[config.mk]
export PLATFORM = asap7
export DESIGN_NAME = rca_pipe
export DESIGN_NICKNAME = d
export VERILOG_FILES = /design/src/rtl/rca_pipe.sv
export SDC_FILE = /design/constraint.sdc
export NUM_CORES = 1
export LEC_CHECK = 0
export ABC_AREA = 1
export BUFFER_PORTS_ARGS = -buffer_cell BUFx2_ASAP7_75t_R
export CORE_MARGIN = 1.2
export CORE_UTILIZATION = 55
export CORNER = BC
export CTS_CLUSTER_DIAMETER = 15
export DETAILED_ROUTE_END_ITERATION = 10
export GPL_TIMING_DRIVEN = 0
export PLACE_DENSITY = 0.78
export SYNTH_ARGS = -nofsm -noshare
export SYNTH_HDL_FRONTEND = slang
export SYNTH_HIERARCHICAL = 1
export SYNTH_MINIMUM_KEEP_SIZE = 0
export SYNTH_SLANG_ARGS = --single-unit
[constraint.sdc]
# times in ps, capacitances in fF
create_clock -name clk -period 390 [get_ports clk]
set_input_delay 97.5 -clock clk [delete_from_list [all_inputs] [get_ports clk]]
set_output_delay 97.5 -clock clk [all_outputs]
set_load 3 [all_outputs]
[src/rtl/rca_pipe.sv]
`default_nettype none
// +----------------------------------------------------------------------------+
// | Module   : rca / rca_pipe                                                  |
// | Purpose  : rca      - combinational CHUNK-bit ripple-carry adder slice.    |
// |            rca_pipe - WIDTH-bit add/subtract split into WIDTH/CHUNK        |
// |                       registered ripple stages with a valid/ready          |
// |                       handshake and one global advance signal.             |
// | Options  : RCA_PIPE_OVF_EN - adds the registered signed-overflow port Ovf. |
// | Revision : 1.0 - initial release                                           |
// +----------------------------------------------------------------------------+

module rca #(
   parameter int WIDTH = 16
) (
   input  logic [WIDTH-1:0] a_i,
   input  logic [WIDTH-1:0] b_i,
   input  logic             c_i,
   output logic [WIDTH-1:0] s_o,
   output logic             c_o
);

   // One slice of the chain: {carry, sum} = a + b + carry-in over WIDTH+1 bits.
   assign {c_o, s_o} = {1'b0, a_i} + {1'b0, b_i} + {{WIDTH{1'b0}}, c_i};

endmodule

module rca_pipe #(
   parameter int WIDTH = 64,
   parameter int CHUNK = 16
) (
   input  logic             clk,
   input  logic             rst,
   input  logic             in_valid,
   output logic             in_ready,
   input  logic [WIDTH-1:0] A,
   input  logic [WIDTH-1:0] B,
   input  logic             Cin,
   input  logic             Sub,
   output logic             out_valid,
   input  logic             out_ready,
   output logic [WIDTH-1:0] Sum,
   output logic             Cout
`ifdef RCA_PIPE_OVF_EN
   ,
   output logic             Ovf
`endif
);

   localparam int c_STAGES = WIDTH / CHUNK;

   // Stage k keeps {B remaining, A remaining, finished sum bits} in one slice
   // of a flat register. The slice shrinks by CHUNK bits per stage because each
   // stage consumes CHUNK bits from each operand and adds CHUNK sum bits.
   // f_doff returns the bit offset of stage k's slice in that flat register.
   function automatic int f_doff(input int k);
      return (2 * WIDTH * k) - (CHUNK * k * (k + 1)) / 2;
   endfunction

   localparam int c_DATA_W = f_doff(c_STAGES);

   logic                w_adv;
   logic [WIDTH-1:0]    w_bx;
   logic                w_c0;
   logic [c_DATA_W-1:0] w_data_d;
   logic [c_DATA_W-1:0] r_data_q;
   logic [c_STAGES-1:0] w_c_d;
   logic [c_STAGES-1:0] r_c_q;
   logic [c_STAGES-1:0] w_v_d;
   logic [c_STAGES-1:0] r_v_q;
`ifdef RCA_PIPE_OVF_EN
   logic                w_ovf_d;
   logic                r_ovf_q;
`endif

   // Whole pipe moves together; it only freezes when a result is waiting.
   assign w_adv    = out_ready | ~r_v_q[c_STAGES-1];
   assign in_ready = w_adv;

   // Subtraction is A + ~B + 1, so Cin is ignored for Sub.
   assign w_bx = Sub ? ~B : B;
   assign w_c0 = Sub | Cin;

   for (genvar k = 0; k < c_STAGES; k++) begin : g_stage
      localparam int c_PS  = k * CHUNK;          // sum bits already finished
      localparam int c_PR  = WIDTH - c_PS;       // operand bits still pending
      localparam int c_RW  = c_PR - CHUNK;       // operand bits left after this stage
      localparam int c_SRC = c_PS + 2 * c_PR;    // width of this stage's source slice

      logic [c_SRC-1:0] w_src;
      logic             w_cin;
      logic [CHUNK-1:0] w_s;

      if (k == 0) begin : g_first
         assign w_src    = {w_bx, A};
         assign w_cin    = w_c0;
         assign w_v_d[k] = in_valid;
      end else begin : g_next
         assign w_src    = r_data_q[f_doff(k - 1) +: c_SRC];
         assign w_cin    = r_c_q[k - 1];
         assign w_v_d[k] = r_v_q[k - 1];
      end

      rca #(
         .WIDTH (CHUNK)
      ) u_rca (
         .a_i   (w_src[c_PS +: CHUNK]),
         .b_i   (w_src[c_PS + c_PR +: CHUNK]),
         .c_i   (w_cin),
         .s_o   (w_s),
         .c_o   (w_c_d[k])
      );

      // Drop the consumed operand chunks, append this stage's sum chunk.
      if (c_RW > 0) begin : g_skew
         if (k > 0) begin : g_mid
            assign w_data_d[f_doff(k) +: (c_SRC - CHUNK)] =
               {w_src[c_PS + c_PR + CHUNK +: c_RW], w_src[c_PS + CHUNK +: c_RW],
                w_s, w_src[c_PS-1:0]};
         end else begin : g_head
            assign w_data_d[f_doff(k) +: (c_SRC - CHUNK)] =
               {w_src[c_PS + c_PR + CHUNK +: c_RW], w_src[c_PS + CHUNK +: c_RW], w_s};
         end
      end else begin : g_tail
         if (k > 0) begin : g_multi
            assign w_data_d[f_doff(k) +: (c_SRC - CHUNK)] = {w_s, w_src[c_PS-1:0]};
         end else begin : g_single
            assign w_data_d[f_doff(k) +: (c_SRC - CHUNK)] = w_s;
         end
      end

`ifdef RCA_PIPE_OVF_EN
      if (k == c_STAGES - 1) begin : g_ovf
         // Carry into the MSB is a^b^s at the top bit; overflow is that XOR carry-out.
         assign w_ovf_d = w_src[c_PS + CHUNK - 1] ^ w_src[c_PS + c_PR + CHUNK - 1]
                        ^ w_s[CHUNK-1] ^ w_c_d[k];
      end
`endif
   end

   // Stage registers: clear on reset, load from predecessor on advance, else hold.
   always_ff @(posedge clk) begin
      if (rst) begin
         r_v_q    <= '0;
         r_c_q    <= '0;
         r_data_q <= '0;
      end else if (w_adv) begin
         r_v_q    <= w_v_d;
         r_c_q    <= w_c_d;
         r_data_q <= w_data_d;
      end
   end

`ifdef RCA_PIPE_OVF_EN
   // Overflow flag rides alongside the last-stage sum and stalls with it.
   always_ff @(posedge clk) begin
      if (rst) begin
         r_ovf_q <= 1'b0;
      end else if (w_adv) begin
         r_ovf_q <= w_ovf_d;
      end
   end

   assign Ovf = r_ovf_q;
`endif

   assign out_valid = r_v_q[c_STAGES-1];
   assign Cout      = r_c_q[c_STAGES-1];
   assign Sum       = r_data_q[f_doff(c_STAGES - 1) +: WIDTH];

endmodule

`default_nettype wire

### Word-level counts from Yosys, hierarchy flattened

Index checks and enable logic that the tools add are counted.

| operators by class | value |
|---|---|
| add/sub/neg operators | 8 |
| multipliers | 0 |
| divide/modulo/power cells | 0 |
| magnitude comparators | 0 |
| equal/unequal tests | 0 |
| shift operators | 0 |
| mux-type cells | 1 |
| bitwise logic cells | 4 |
| reductions and logical operators | 0 |

Operator list:

| cell | count |
|---|---|
| 16-bit by 16-bit adder with 17-bit output | 4 |
| 17-bit by 1-bit adder with 17-bit output | 4 |
| 64-bit 2-to-1 mux | 1 |
| 64-bit NOT | 1 |
| 1-bit bitwise OR | 2 |
| 1-bit NOT | 1 |

| word-level totals | value |
|---|---|
| register bits after elaboration | 360 |
| bits in latches | 0 |
| bits in writable memories | 0 |
| ROM bits | 0 |
| input port bits | 134 |
| output and inout port bits | 67 |
| logic and storage cells | 16 |
| memories | 0 |

### Logic depth before layout (Yosys ltp)

Gate-level depths: netlist of the first run.

| depth | value |
|---|---|
| depth after elaboration | 4 |
| depth in mapped cells | 15 |
| mapped depth without buffers | 12 |

### Hierarchy

The synthesis of the first run kept the hierarchy.

By module, submodules not included:

| module | times used | cells each | area each (um2) | seq. area each (um2) |
|---|---|---|---|---|
| rca_pipe | 1 | 2,055 | 250.426 | 104.976 |
| rca | 4 | 199 | 22.030 | 0.000 |

### Least setup slack after synthesis of the first run

OpenSTA, ideal clock, no wires.

| timing | value |
|---|---|
| kind | input -> register |
| from | input Sub |
| to | register r_data_q[8] |
| setup time | 15.4 ps |
| data arrival time | 365.6 ps |
| data required time | 374.6 ps |
| path slack | 9.1 ps |
| stages | 14 |
| buffers on the path | 3 |
| cell sequence | BUFx3 -> BUFx3 -> BUFx2 -> OR2x2 -> FAx1 -> INVx1 -> FAx1 -> INVx1 -> NAND2x1 -> AOI21x1 -> AO21x1 -> XOR2x2 -> OAI21x1 -> NOR2x1 |

| between the ends | value |
|---|---|
| elaborated cells between the ends (all ways) | 4 |
| classes of those cells | add/sub (2); mux (1); bitwise (1) |

RTL lines:

| element | RTL line | RTL |
|---|---|---|
| start: declaration | 38 | `input logic Sub,` |
| 1-bit bitwise OR | 81 | `assign w_c0 = Sub \| Cin;` |
| named net g_stage[0].w_cin | 90 | `logic w_cin;` |
| 17-bit by 1-bit adder with 17-bit output | 23 | `assign {c_o, s_o} = {1'b0, a_i} + {1'b0, b_i} + {{WIDTH{1'b0}}, c_i};` |
| named net g_stage[0].w_s[8] | 91 | `logic [CHUNK-1:0] w_s;` |
| end signal: assignment | 149 | `r_data_q <= w_data_d;` |
| end: declaration | 65 | `logic [c_DATA_W-1:0] r_data_q;` |

The timed path passes the listed nets, and every way through them passes these cells.
A chain may end at the register's enable or synchronous reset.

### Worst setup path after layout of the first run

| timing | value |
|---|---|
| from | input Sub |
| to | register r_c_q[0] |

| between the ends | value |
|---|---|
| elaborated cells between the ends (all ways) | 4 |
| classes of those cells | add/sub (2); mux (1); bitwise (1) |

RTL lines:

| element | RTL line | RTL |
|---|---|---|
| 1-bit bitwise OR | 81 |  |
| named net g_stage[0].w_cin | 90 |  |
| 17-bit by 1-bit adder with 17-bit output | 23 |  |
| named net w_c_d[0] | 66 | `logic [c_STAGES-1:0] w_c_d;` |
| end signal: assignment | 148 | `r_c_q <= w_c_d;` |
| end: declaration | 67 | `logic [c_STAGES-1:0] r_c_q;` |

The timed path passes the listed nets, and every way through them passes these cells.

==> reports/qor_table.md, run 1 <==
| Metric | Value | Unit |
|---|---|---|
| Nature of the critical path endpoint | flop | - |
| Run status | complete, no violations | - |
| Synthesized-area fraction occupied by adder cells | 0.00482 | - |
| Routability congestion estimate from global placement | 0.585 | - |
| Worst-Skew Late Latency | 72 | ps |
| M4 track demand over resource in global routing | 0.0202 | - |
| Share of the clock period used by the worst path | 0.884 | - |
| Setup-violating endpoint count in the final report | 0 | - |
| DRC viols | 0 | - |
| Detailed router's first-iteration violation count | 257 | - |
| Pwr dens | 9410 | mW/mm2 |
| Number of nets at the end of the flow | 3213 | - |
| Syn Area/Cell | 0.119 | um2 |
| Post-CTS Hold Fix Bufs | 0 | - |
| Mapped Nets | 2993 | - |
| Most common cell after layout, fill and taps aside | NAND2x1_ASAP7_75t_R | - |
| GR Util All Layers | 0.102 | - |
| Dominant combinational cell family by area after synthesis | simple AND/OR/NAND/NOR gates | - |
| RR Endpoint | r_c_q[2] | - |
| Setup repair after global routing missed its margin | no | - |
| Die Ht | 27.2 | um |
| Placement-stage worst setup slack | -26.5 | ps |
| Crit Reg-Reg Startpoint | r_c_q[1] | - |
| Post-detailed-routing wire length | 6200 | um |
| Actual transition at the worst max-transition pin | 66.2 | ps |
| Mean number of vias per cell | 6.46 | - |
| Post-CTS setup-driven buffer insertion count | 0 | - |
| Fmax | 2.90 | GHz |
| Data arrival time of the critical path | 409 | ps |
| Final global-route overflow total | 0 | - |
| Global routing usage on M3 | 0.227 | - |
| Number of max-capacitance violations reported | 0 | - |
| Start point of the critical path | Sub | - |
| Min-delay worst type | in -> reg | - |
| Fraction of final layout cells with drive strength greater than 1 | 0.266 | - |
| CTS Buffer Depth | 3 | - |
| Die outline width | 27.2 | um |
| Post-synthesis register bit count | 360 | - |
| Maximum number of pins on one net before global-route repair | 25 | - |
| Clock root buffer | BUFx8_ASAP7_75t_R | - |
| Number of global-route vias before repair | 20523 | - |
| CTS sink cnt | 360 | - |
| Post-layout min period | 345 | ps |
| CTS HTree Levels | 1 | - |
| Number of cells on the worst reg-to-reg path | 12 | - |
| Number of antenna diodes | 0 | - |
| Total of buffers placed on input and output ports | 198 | - |
| Worst-case hold path end point | r_data_q[25] | - |
| Setup clock skew after layout | 7.87 | ps |
| Iteration count of the initial detailed-routing pass | 4 | - |
| Post-DP HPWL | 5150 | um |
| Floorplan die area | 740 | um2 |
| Data required time of the worst path | 454 | ps |
| Fraction of synthesized cell area in xor and xnor cells | 0.0970 | - |
| Synth warnings | 36 | - |
| Number of different library cells in the post-synthesis netlist | 25 | - |
| Fin. Hold Viols | 0 | - |
| Post-Syn Instances | 2851 | - |
| Largest driver fanout on the critical path | 10 | - |
| Area share of the largest cell type after synthesis | 0.310 | - |
| Layout-stage area growth over the synthesis result | 8.23 | % |
| Post-synthesis instance area | 339 | um2 |
| Top-level port count | 201 | - |
| M2 global-route usage | 0.226 | - |
| Clk pin slew, worst setup/hold paths | 15 | ps |
| Initial Utilization | 0.557 | - |
| Worst vdd rail ir drop | 0.00407 | V |
| Category of the most critical setup path | in -> reg | - |
| Row count | 91 | - |
| Max-Slew Margin vs Limit | 0.793 | - |
| Max-slew violations | 0 | - |
| Highest-utilization routing layer at the global route stage | M3 | - |
| Startpoint Class | primary input | - |
| Leakage | 240 | nW |
| Crit path setup slack, layout | 45.3 | ps |
| Register area share after synthesis | 0.310 | - |
| PostCTS Resize Cnt | 0 | - |
| Most frequent cells in the layout | NAND2x1_ASAP7_75t_R (524), INVx1_ASAP7_75t_R (416), NOR2x1_ASAP7_75t_R (361) | - |
| Final Util | 0.603 | - |
| Setup slack of the most critical reg-to-reg path | 118 | ps |
| Post-synth top area cell | DFFHQNx1_ASAP7_75t_R | - |
| Wire length of the first global-routing pass | 9920 | um |
| Share of synthesized cell area in and, or, nand and nor gates | 0.298 | - |
| Core area | 608 | um2 |
| WL per Instance | 1.90 | um |
| Synth top area cells | DFFHQNx1_ASAP7_75t_R (31%), NAND2x1_ASAP7_75t_R (14%), NOR2x1_ASAP7_75t_R (9.3%) | - |
| Area fraction in compound gates after synthesis | 0.191 | - |
| Min-delay src | A[25] | - |
| CTS tree | built | - |
| Total CTS buffers | 20 | - |
| Total number of vias | 21072 | - |
| Remaining antenna violation count after routing | 0 | - |
| Hold Path Cell Cnt | 3 | - |
==> Yosys cell counts <==
library cell,number
XOR2x2_ASAP7_75t_R,148
BUFx4_ASAP7_75t_R,2
OR2x2_ASAP7_75t_R,1
INVx3_ASAP7_75t_R,8
XNOR2x2_ASAP7_75t_R,48
NAND2x2_ASAP7_75t_R,52
BUFx2_ASAP7_75t_R,155
NAND2x1_ASAP7_75t_R,524
OAI21x1_ASAP7_75t_R,257
NAND3x1_ASAP7_75t_R,24
INVx2_ASAP7_75t_R,6
BUFx3_ASAP7_75t_R,32
NOR2x1_ASAP7_75t_R,361
DFFHQNx1_ASAP7_75t_R,360
AOI22x1_ASAP7_75t_R,4
OA21x2_ASAP7_75t_R,9
XOR2x1_ASAP7_75t_R,8
INVx1_ASAP7_75t_R,416
AO21x2_ASAP7_75t_R,4
AO21x1_ASAP7_75t_R,48
NOR2x2_ASAP7_75t_R,5
AND2x2_ASAP7_75t_R,121
AOI21x1_ASAP7_75t_R,246
NOR3x1_ASAP7_75t_R,4
FAx1_ASAP7_75t_R,8
==> state kept, by name, indices dropped and copies added (netlist names) <==
| signal | count |
|---|---|
| r_v_q | 4 |
| r_data_q | 352 |
| r_c_q | 4 |
==> kinds of logic after synthesis <==
family	after synthesis
simple gates	1092
buf+inv	619
compound gates	568
flops	360
xor+xnor	204
fa+ha+maj	8
==> power breakdown <==
part / total [mW] / switching, mW / internal (mW)
combinational: 0.854 / 0.500 / 0.353
clock: 1.04 / 0.487 / 0.554
sequential: 1.55 / 0.0363 / 1.52
==> worst max path at each step <==
stage | slack, ps | depth (start not counted) | endpoint
global route | 39 | 15 | r_data_q[12]
detailed placement | -26 | 15 | r_data_q[12]
finish | 45 | 15 | r_c_q[0]
global placement | -24 | 15 | r_c_q[0]
floorplan | 9 | 14 | r_data_q[8]
CTS | 50 | 4 | in_ready
==> final cells by class <==
class,count,area [um2]
fillers,3237,241
multi-input cells,1872,200
flip-flops and latches,360,105
inverters,430,19.1
repair buffers,198,14.4
plain buffers,189,14.3
clock buffers,30,7.73
well taps,182,5.31
clock inverters,2,0.394
==> per-layer routing <==
metal,wire length [um],vias to the layer above
M1,-,8957
M2,2360,11249
M3,3220,732
M4,467,134
M5,145,0
M6,0,0
M7,0,-
==> stage by stage <==
| step | instance area (um2) | hold slack (ps) | std cells | setup TNS [ps] | power [mW] |
|---|---|---|---|---|---|
| after floorplan | 339 | 46.2 | 2851 | 0 | 2.34 |
| after global placement | 358 | 47.4 | 3231 | -76.2 | 2.45 |
| after detailed placement | 358 | 47.5 | 3231 | -94.2 | 2.45 |
| after CTS | 366 | 35.5 | 3263 | 0 | 3.46 |
| after global routing | 366 | 35.7 | 3263 | 0 | 3.54 |
| final | 366 | 39.0 | 3263 | 0 | 3.45 |
==> worst max-delay path, stage by stage <==
cell and delay, ps:
BUFx3_ASAP7_75t_R 20, BUFx3_ASAP7_75t_R 27, BUFx2_ASAP7_75t_R 33, OR2x2_ASAP7_75t_R 22
FAx1_ASAP7_75t_R 30, INVx1_ASAP7_75t_R 21, FAx1_ASAP7_75t_R 28, INVx1_ASAP7_75t_R 21
NAND2x1_ASAP7_75t_R 16, AOI21x1_ASAP7_75t_R 14, NAND3x1_ASAP7_75t_R 13, NAND2x1_ASAP7_75t_R 13
AO21x2_ASAP7_75t_R 21, OAI21x1_ASAP7_75t_R 10, NOR2x1_ASAP7_75t_R 9
Power figures use the tool's default switching activity.
==> run 2, diff against run 1 <==
- CORE_UTILIZATION: 55 -> 62
- PLACE_DENSITY: 0.78 -> 0.83
- clock period: 390 -> 398 ps (I/O delays scaled with it)
==> run 2 against run 1 <==
Combinational power is 2% lower. Via count is 1.0% higher. Critical endpoint unchanged. Worst setup slack better by 7.4 ps. Largest cell class unchanged. Clock skew is 0.051 ps lower. Sequential share of layout area hardly changed. Non-clock buffer count stayed put. Total power is 0.45% higher. Largest power group unchanged.
==> reports/qor_table.md, run 2 (same netlist as run 1, synthesis figures left out) <==
| Metric | Value | Unit | Delta |
|---|---|---|---|
| Die Ht | 25.8 | um | -5.3% |
| Power share of the combinational group | 0.241 | - | -0.007 |
| Startpoint Class | primary input | - |  |
| Leakage | 241 | nW | +0.44% |
| Net switching component of the power | 1.02 | mW | -0.64% |
| Number of nets at the end of the flow | 3213 | - | unchanged |
| P_int | 2.45 | mW | +0.91% |
| Post-DP HPWL | 5070 | um | -1.5% |
| Floorplan die area | 664 | um2 | -10% |
| Remaining antenna violation count after routing | 0 | - | unchanged |
| Number of max-capacitance violations reported | 0 | - | unchanged |
| Actual transition at the worst max-transition pin | 65.1 | ps | -1.11 ps |
| Core area | 534 | um2 | -12% |
| Switching portion of total power | 0.293 | - | -0.00322 |
| Biggest regs | r_data_q: 352 flops, r_c_q: 4 flops, r_v_q: 4 flops | - |  |
| Placement-stage worst setup slack | -20.3 | ps | +6.23 ps |
| Share of the clock period used by the worst path | 0.868 | - |  |
| Pwr dens | 9440 | mW/mm2 | +0.31% |
| Post-Place Cells | 3219 | - | -0.37% |
| Data arrival time of the critical path | 408 | ps | about the same |
| Setup repair after global routing missed its margin | no | - |  |
| Maximum number of pins on one net before global-route repair | 26 | - | +4.0% |
| Register with the highest flop count | r_data_q | - |  |
| Detailed router's first-iteration violation count | 287 | - | +12% |
| Overall power consumption | 3.46 | mW | +0.45% |
| Nature of the critical path endpoint | flop | - |  |
| Total CTS buffers | 20 | - | unchanged |
| Max FFs per register | 352 | - | unchanged |
| DRC viols | 0 | - | unchanged |
| Iteration count of the initial detailed-routing pass | 4 | - | unchanged |
| Max-slew violations | 0 | - | unchanged |
| Finished Layout Cells | 3254 | - | -0.28% |
| Total number of vias | 21289 | - | +1.0% |
| CTS Buffer Depth | 3 | - | unchanged |
| Data required time of the worst path | 460 | ps | +6 ps |
| Run status | complete, no violations | - |  |
| Post-layout min period | 345 | ps |  |
| Initial Utilization | 0.634 | - | +0.0767 |
| Share of total power in sequential cells | 0.439 | - | -0.012 |
| CTS tree | built | - |  |
| Post-CTS setup-driven buffer insertion count | 0 | - | unchanged |
| WL per Instance | 1.88 | um | -0.95% |
| Worst-Skew Late Latency | 71 | ps | about the same |
| Max-Slew Margin vs Limit | 0.797 | - | +0.00347 |
| Clock root buffer | BUFx8_ASAP7_75t_R | - |  |
| Largest driver fanout on the critical path | 10 | - | unchanged |
| Fmax | 2.90 | GHz |  |
| Fin. Hold Viols | 0 | - | unchanged |
| Min-delay worst type | in -> reg | - |  |
| Post-CTS Hold Fix Bufs | 0 | - | unchanged |
| Category of the most critical setup path | in -> reg | - |  |
| Die outline width | 25.8 | um | -5.3% |
| CTS sink cnt | 360 | - | unchanged |
| Setup slack of the most critical reg-to-reg path | 125 | ps | +7 ps |
| Total of buffers placed on input and output ports | 198 | - | unchanged |
| Setup-violating endpoint count in the final report | 0 | - | unchanged |
| Most common cell after layout, fill and taps aside | NAND2x1_ASAP7_75t_R | - |  |
| Worst vdd rail ir drop | 0.00435 | V | +7.0% |
| Setup clock skew after layout | 7.82 | ps | -0.0505 ps |
| Final global-route overflow total | 0 | - | unchanged |
| Finished Cell Area | 367 | um2 | +0.13% |
| Relative contribution of the clock network to total power | 0.320 | - | +0.018 |
| Number of global-route vias before repair | 20393 | - | -0.63% |
| Routability congestion estimate from global placement | 0.579 | - | -1.0% |
| Most frequent cells in the layout | NAND2x1_ASAP7_75t_R (524), INVx1_ASAP7_75t_R (416), NOR2x1_ASAP7_75t_R (361) | - |  |
| Fraction of final layout cells with drive strength greater than 1 | 0.267 | - | +0.000714 |
| Number of antenna diodes | 0 | - | unchanged |
| Post-detailed-routing wire length | 6120 | um | -1.2% |
| Row count | 85 | - | -6.6% |
| Post-Place Cell Area | 358 | um2 | about the same |
| Top-level port count | 201 | - | unchanged |
| Mean number of vias per cell | 6.54 | - | +1.3% |
| Crit path setup slack, layout | 52.7 | ps | +7.42 ps |
| Layout-stage area growth over the synthesis result | 8.37 | % |  |
| GR Util All Layers | 0.111 | - | +0.00943 |
| CTS HTree Levels | 1 | - | unchanged |
| Fill cells | 2914 | - | -10% |
| Wire length of the first global-routing pass | 9860 | um | -0.65% |
| Clk pin slew, worst setup/hold paths | 15 | ps | about the same |
| PostCTS Resize Cnt | 0 | - | unchanged |
run 2: changes by cell type in the layout (fill, tap and decap cells not counted):
cell | previous run | this run
CKINVDCx5p33_ASAP7_75t_R | 1 | 0
BUFx2_ASAP7_75t_R | 355 | 354
BUFx12_ASAP7_75t_R | 4 | 0
INVx3_ASAP7_75t_R | 9 | 13
BUFx24_ASAP7_75t_R | 0 | 4
BUFx4f_ASAP7_75t_R | 3 | 4
run 2: power by group through the flow:
stage,Combinational [mW],Clock (mW),Sequential [mW]
after floorplan,0.728,0,1.56
after global placement,0.828,0,1.57
after detailed placement,0.837,0,1.57
after CTS,0.839,1.11,1.52
after global routing,0.874,1.14,1.53
final,0.835,1.11,1.52
run 2: worst max-delay path, stage by stage:
cell                 delay [ps]
BUFx3_ASAP7_75t_R            20
BUFx3_ASAP7_75t_R            28
BUFx2_ASAP7_75t_R            32
OR2x2_ASAP7_75t_R            22
FAx1_ASAP7_75t_R             29
INVx1_ASAP7_75t_R            21
FAx1_ASAP7_75t_R             28
INVx1_ASAP7_75t_R            21
NAND2x1_ASAP7_75t_R          15
AOI21x1_ASAP7_75t_R          14
NAND3x1_ASAP7_75t_R          13
NAND2x1_ASAP7_75t_R          13
AO21x2_ASAP7_75t_R           21
OAI21x1_ASAP7_75t_R          10
NOR2x1_ASAP7_75t_R            9
run 2: layout make-up:
type | count | area, um2 | area share
Multi-Input combinational cell | 1872 | 200 | 0.546
Sequential cell | 360 | 105 | 0.286
Inverter | 430 | 19.1 | 0.0521
Timing Repair Buffer | 198 | 14.4 | 0.0393
Buffer | 189 | 14.3 | 0.0390
Clock buffer | 30 | 8.59 | 0.0234
Tap cell | 170 | 4.96 | 0.0135
Clock inverter | 5 | 0.365 | 0.000993
run 2: final timing paths:
path / startpoint / endpoint / cells past startpoint
worst max register to register: r_data_q[176] / r_data_q[248] / 11
worst min-delay path: A[30] / r_data_q[30] / 3
worst max-delay path: Sub / r_c_q[0] / 15
worst min register to register: r_data_q[123] / r_data_q[219] / 3
run 2: per-layer routing:
metal  vias to the layer above  wire length, um  GRT usage
M4                         146              444     0.0182
M2                       11396             2340      0.252
M1                        8961                -          -
M6                           2                0          0
M5                           2              180     0.0199
M3                         782             3150      0.245
M7                           -                0          0
run 2: stage by stage:
| stage | setup TNS [ps] | utilization | hold slack, ps |
|---|---|---|---|
| 3_5_place_dp | -63.0 | 0.670 | 47.5 |
| 6_report | 0 | 0.687 | 40.6 |
| 2_1_floorplan | 0 | - | 46.2 |
| 5_1_grt | 0 | 0.687 | 36.2 |
| 3_3_place_gp | -52.1 | 0.670 | 47.5 |
| 4_1_cts | 0 | 0.687 | 35.9 |
==> run 3, diff against run 2 <==
- CORE_UTILIZATION: 62 -> 61
- PLACE_DENSITY: 0.83 -> 0.82
- SLEW_MARGIN: not set -> 30
- clock period: 398 -> 370 ps (I/O delays scaled with it)
==> run 3 against run 2 <==
Sequential power is 8% higher. Total power rose by 7.1%. Largest power group unchanged. Critical path depth decreased by 11. Clock power is 6% higher. First-iteration DRC count decreased by 21%. Worst hold slack lost 6.9 ps. Wire length about the same. Final cell count about the same. Critical endpoint is now in_ready. Flip-flop and latch count stayed put.
==> reports/qor_table.md, run 3 (same netlist as run 1, synthesis figures left out) <==
| Metric | Value | Unit | Delta |
|---|---|---|---|
| Fin. Hold Viols | 0 | - | unchanged |
| CTS HTree Levels | 1 | - | unchanged |
| CTS Buffer Depth | 3 | - | unchanged |
| Setup TNS after final layout | 0 | ps | unchanged |
| Finished Layout Cells | 3257 | - | +0.092% |
| Share of the clock period used by the worst path | 0.903 | - |  |
| Total CTS buffers | 20 | - | unchanged |
| Wire length of the first global-routing pass | 9890 | um | +0.30% |
| Setup-violating endpoint count in the final report | 0 | - | unchanged |
| Setup repair after global routing missed its margin | no | - |  |
| Max-slew violations | 0 | - | unchanged |
| Largest driver fanout on the critical path | 10 | - | unchanged |
| Layout-stage area growth over the synthesis result | 8.44 | % | about the same |
| Iteration count of the initial detailed-routing pass | 4 | - | unchanged |
| Routability congestion estimate from global placement | 0.579 | - | about the same |
| Clock root buffer | BUFx8_ASAP7_75t_R | - |  |
| Cell mode on critical path | BUFx2_ASAP7_75t_R | - |  |
| M3 routed WL | 3210 | um | +1.8% |
| Detailed router's first-iteration violation count | 227 | - | -21% |
| Number of global-route vias before repair | 20645 | - | +1.2% |
| Most common cell after layout, fill and taps aside | NAND2x1_ASAP7_75t_R | - |  |
| Overall power consumption | 3.71 | mW | +7.1% |
| Post-layout min period | 334 | ps |  |
| Startpoint Class | flop | - |  |
| Post-CTS Hold Fix Bufs | 0 | - | unchanged |
| Total number of vias | 21246 | - | -0.20% |
| CTS tree | built | - |  |
| Post-CTS setup-driven buffer insertion count | 0 | - | unchanged |
| Wire length on M4 | 430 | um | -3.2% |
| Post-DP HPWL | 5090 | um | +0.33% |
| Power share of the combinational group | 0.242 | - | about the same |
| CTS sink cnt | 360 | - | unchanged |
| Most frequent cells in the layout | NAND2x1_ASAP7_75t_R (524), INVx1_ASAP7_75t_R (416), NOR2x1_ASAP7_75t_R (361) | - |  |
| Core area | 545 | um2 | +2.1% |
| Max FFs per register | 352 | - | unchanged |
| Post-detailed-routing wire length | 6120 | um | about the same |
| Final global-route overflow total | 0 | - | unchanged |
| Placement-stage worst setup slack | -33.1 | ps | -12.9 ps |
| Die Ht | 26.0 | um | +0.74% |
| WL per Instance | 1.88 | um | -0.11% |
| Remaining antenna violation count after routing | 0 | - | unchanged |
| Nature of the critical path endpoint | output port | - |  |
| Pwr dens | 10100 | mW/mm2 | +7.1% |
| Leakage | 241 | nW | about the same |
| Max stage delay on crit path | 45 | ps | +14 ps |
| Category of the most critical setup path | reg -> out | - |  |
| Crit path cell chain | NOR2x2 -> INVx2 -> BUFx2 -> BUFx2 | - |  |
| PostCTS Resize Cnt | 0 | - | unchanged |
| Mean number of vias per cell | 6.52 | - | -0.29% |
| Data arrival time of the critical path | 241 | ps | -166 ps |
| Data required time of the worst path | 278 | ps | -183 ps |
| Fmax | 2.99 | GHz |  |
| Fraction of final layout cells with drive strength greater than 1 | 0.267 | - | about the same |
| Floorplan die area | 674 | um2 | +1.5% |
| Actual transition at the worst max-transition pin | 65.9 | ps | +0.760 ps |
| Number of antenna diodes | 0 | - | unchanged |
| Min-delay worst type | in -> reg | - |  |
| Worst-Skew Late Latency | 72 | ps | about the same |
| Post-Place Cell Area | 358 | um2 | about the same |
| Number of nets at the end of the flow | 3213 | - | unchanged |
| Fill cells | 2947 | - | +1.1% |
| Crit path setup slack, layout | 36.1 | ps | -16.6 ps |
| P_int | 2.61 | mW | +6.8% |
| Clk pin slew, worst setup/hold paths | 16 | ps | about the same |
| Die outline width | 26.0 | um | +0.74% |
| Maximum number of pins on one net before global-route repair | 26 | - | unchanged |
| Register with the highest flop count | r_data_q | - |  |
| Switching portion of total power | 0.296 | - | +0.00250 |
| Number of max-capacitance violations reported | 0 | - | unchanged |
| Final Util | 0.673 | - | -0.0138 |
| Setup clock skew after layout | 7.86 | ps | +0.0397 ps |
| Biggest regs | r_data_q: 352 flops, r_c_q: 4 flops, r_v_q: 4 flops | - |  |
| Initial Utilization | 0.621 | - | -0.0131 |
| Worst vdd rail ir drop | 0.00565 | V | +30% |
| Run status | complete, no violations | - |  |
| Finished Cell Area | 367 | um2 | about the same |
| Post-Place Cells | 3221 | - | +0.062% |
| Max-Slew Margin vs Limit | 0.794 | - | -0.00237 |
| GR Util All Layers | 0.111 | - | -0.000493 |
| Total of buffers placed on input and output ports | 198 | - | unchanged |
| Top-level port count | 201 | - | unchanged |
| Share of total power in sequential cells | 0.441 | - | +0.002 |
| Net switching component of the power | 1.10 | mW | +8.1% |
| DRC viols | 0 | - | unchanged |
| M2 wire length | 2300 | um | -1.6% |
| Worst hold margin | 33.7 | ps | -6.95 ps |
| Slowest CP cell | DFFHQNx1_ASAP7_75t_R | - |  |
| Relative contribution of the clock network to total power | 0.317 | - | -0.003 |
| Row count | 86 | - | +1.2% |
run 3: final cells by class:
type                       instances  area (um2)  area share
timing repair buffer             198        14.4      0.0393
buffer                           189        14.4      0.0392
sequential                       360         105       0.286
tap                              172        5.02      0.0137
inverter                         430        19.1      0.0521
clock inverter                     5       0.729     0.00199
multi-input combinational       1872         200       0.545
clock buffer                      31        8.33      0.0227
run 3: routing by layer:
layer,track usage,up-vias,share of wire
M7,0,-,0
M6,0,0,0
M5,0.0218,0,0.029
M4,0.0207,153,0.070
M3,0.247,761,0.52
M2,0.243,11371,0.38
M1,-,8961,-
run 3: final timing paths:
kind / endpoint / slack [ps] / from / cells past startpoint
hold reg to reg: r_data_q[195] / 43 / r_data_q[99] / 3
setup / recovery: in_ready / 36 / r_v_q[3] / 4
setup reg to reg: r_data_q[248] / 107 / r_c_q[1] / 11
hold / removal: r_data_q[41] / 34 / A[41] / 3
run 3: worst max-delay path, delay by kind of cell, from the launching register on:
| family | cells | cell delay [ps] |
|---|---|---|
| simple gates | 1 | 24 |
| buf+inv | 3 | 91 |
| flops | 1 | 45 |
run 3: power groups by stage:
stage	clock, mW	combinational [mW]	sequential [mW]
after floorplan	0	0.783	1.68
after global placement	0	0.891	1.68
after detailed placement	0	0.902	1.68
after CTS	1.18	0.904	1.64
after global routing	1.22	0.941	1.64
final	1.18	0.900	1.64
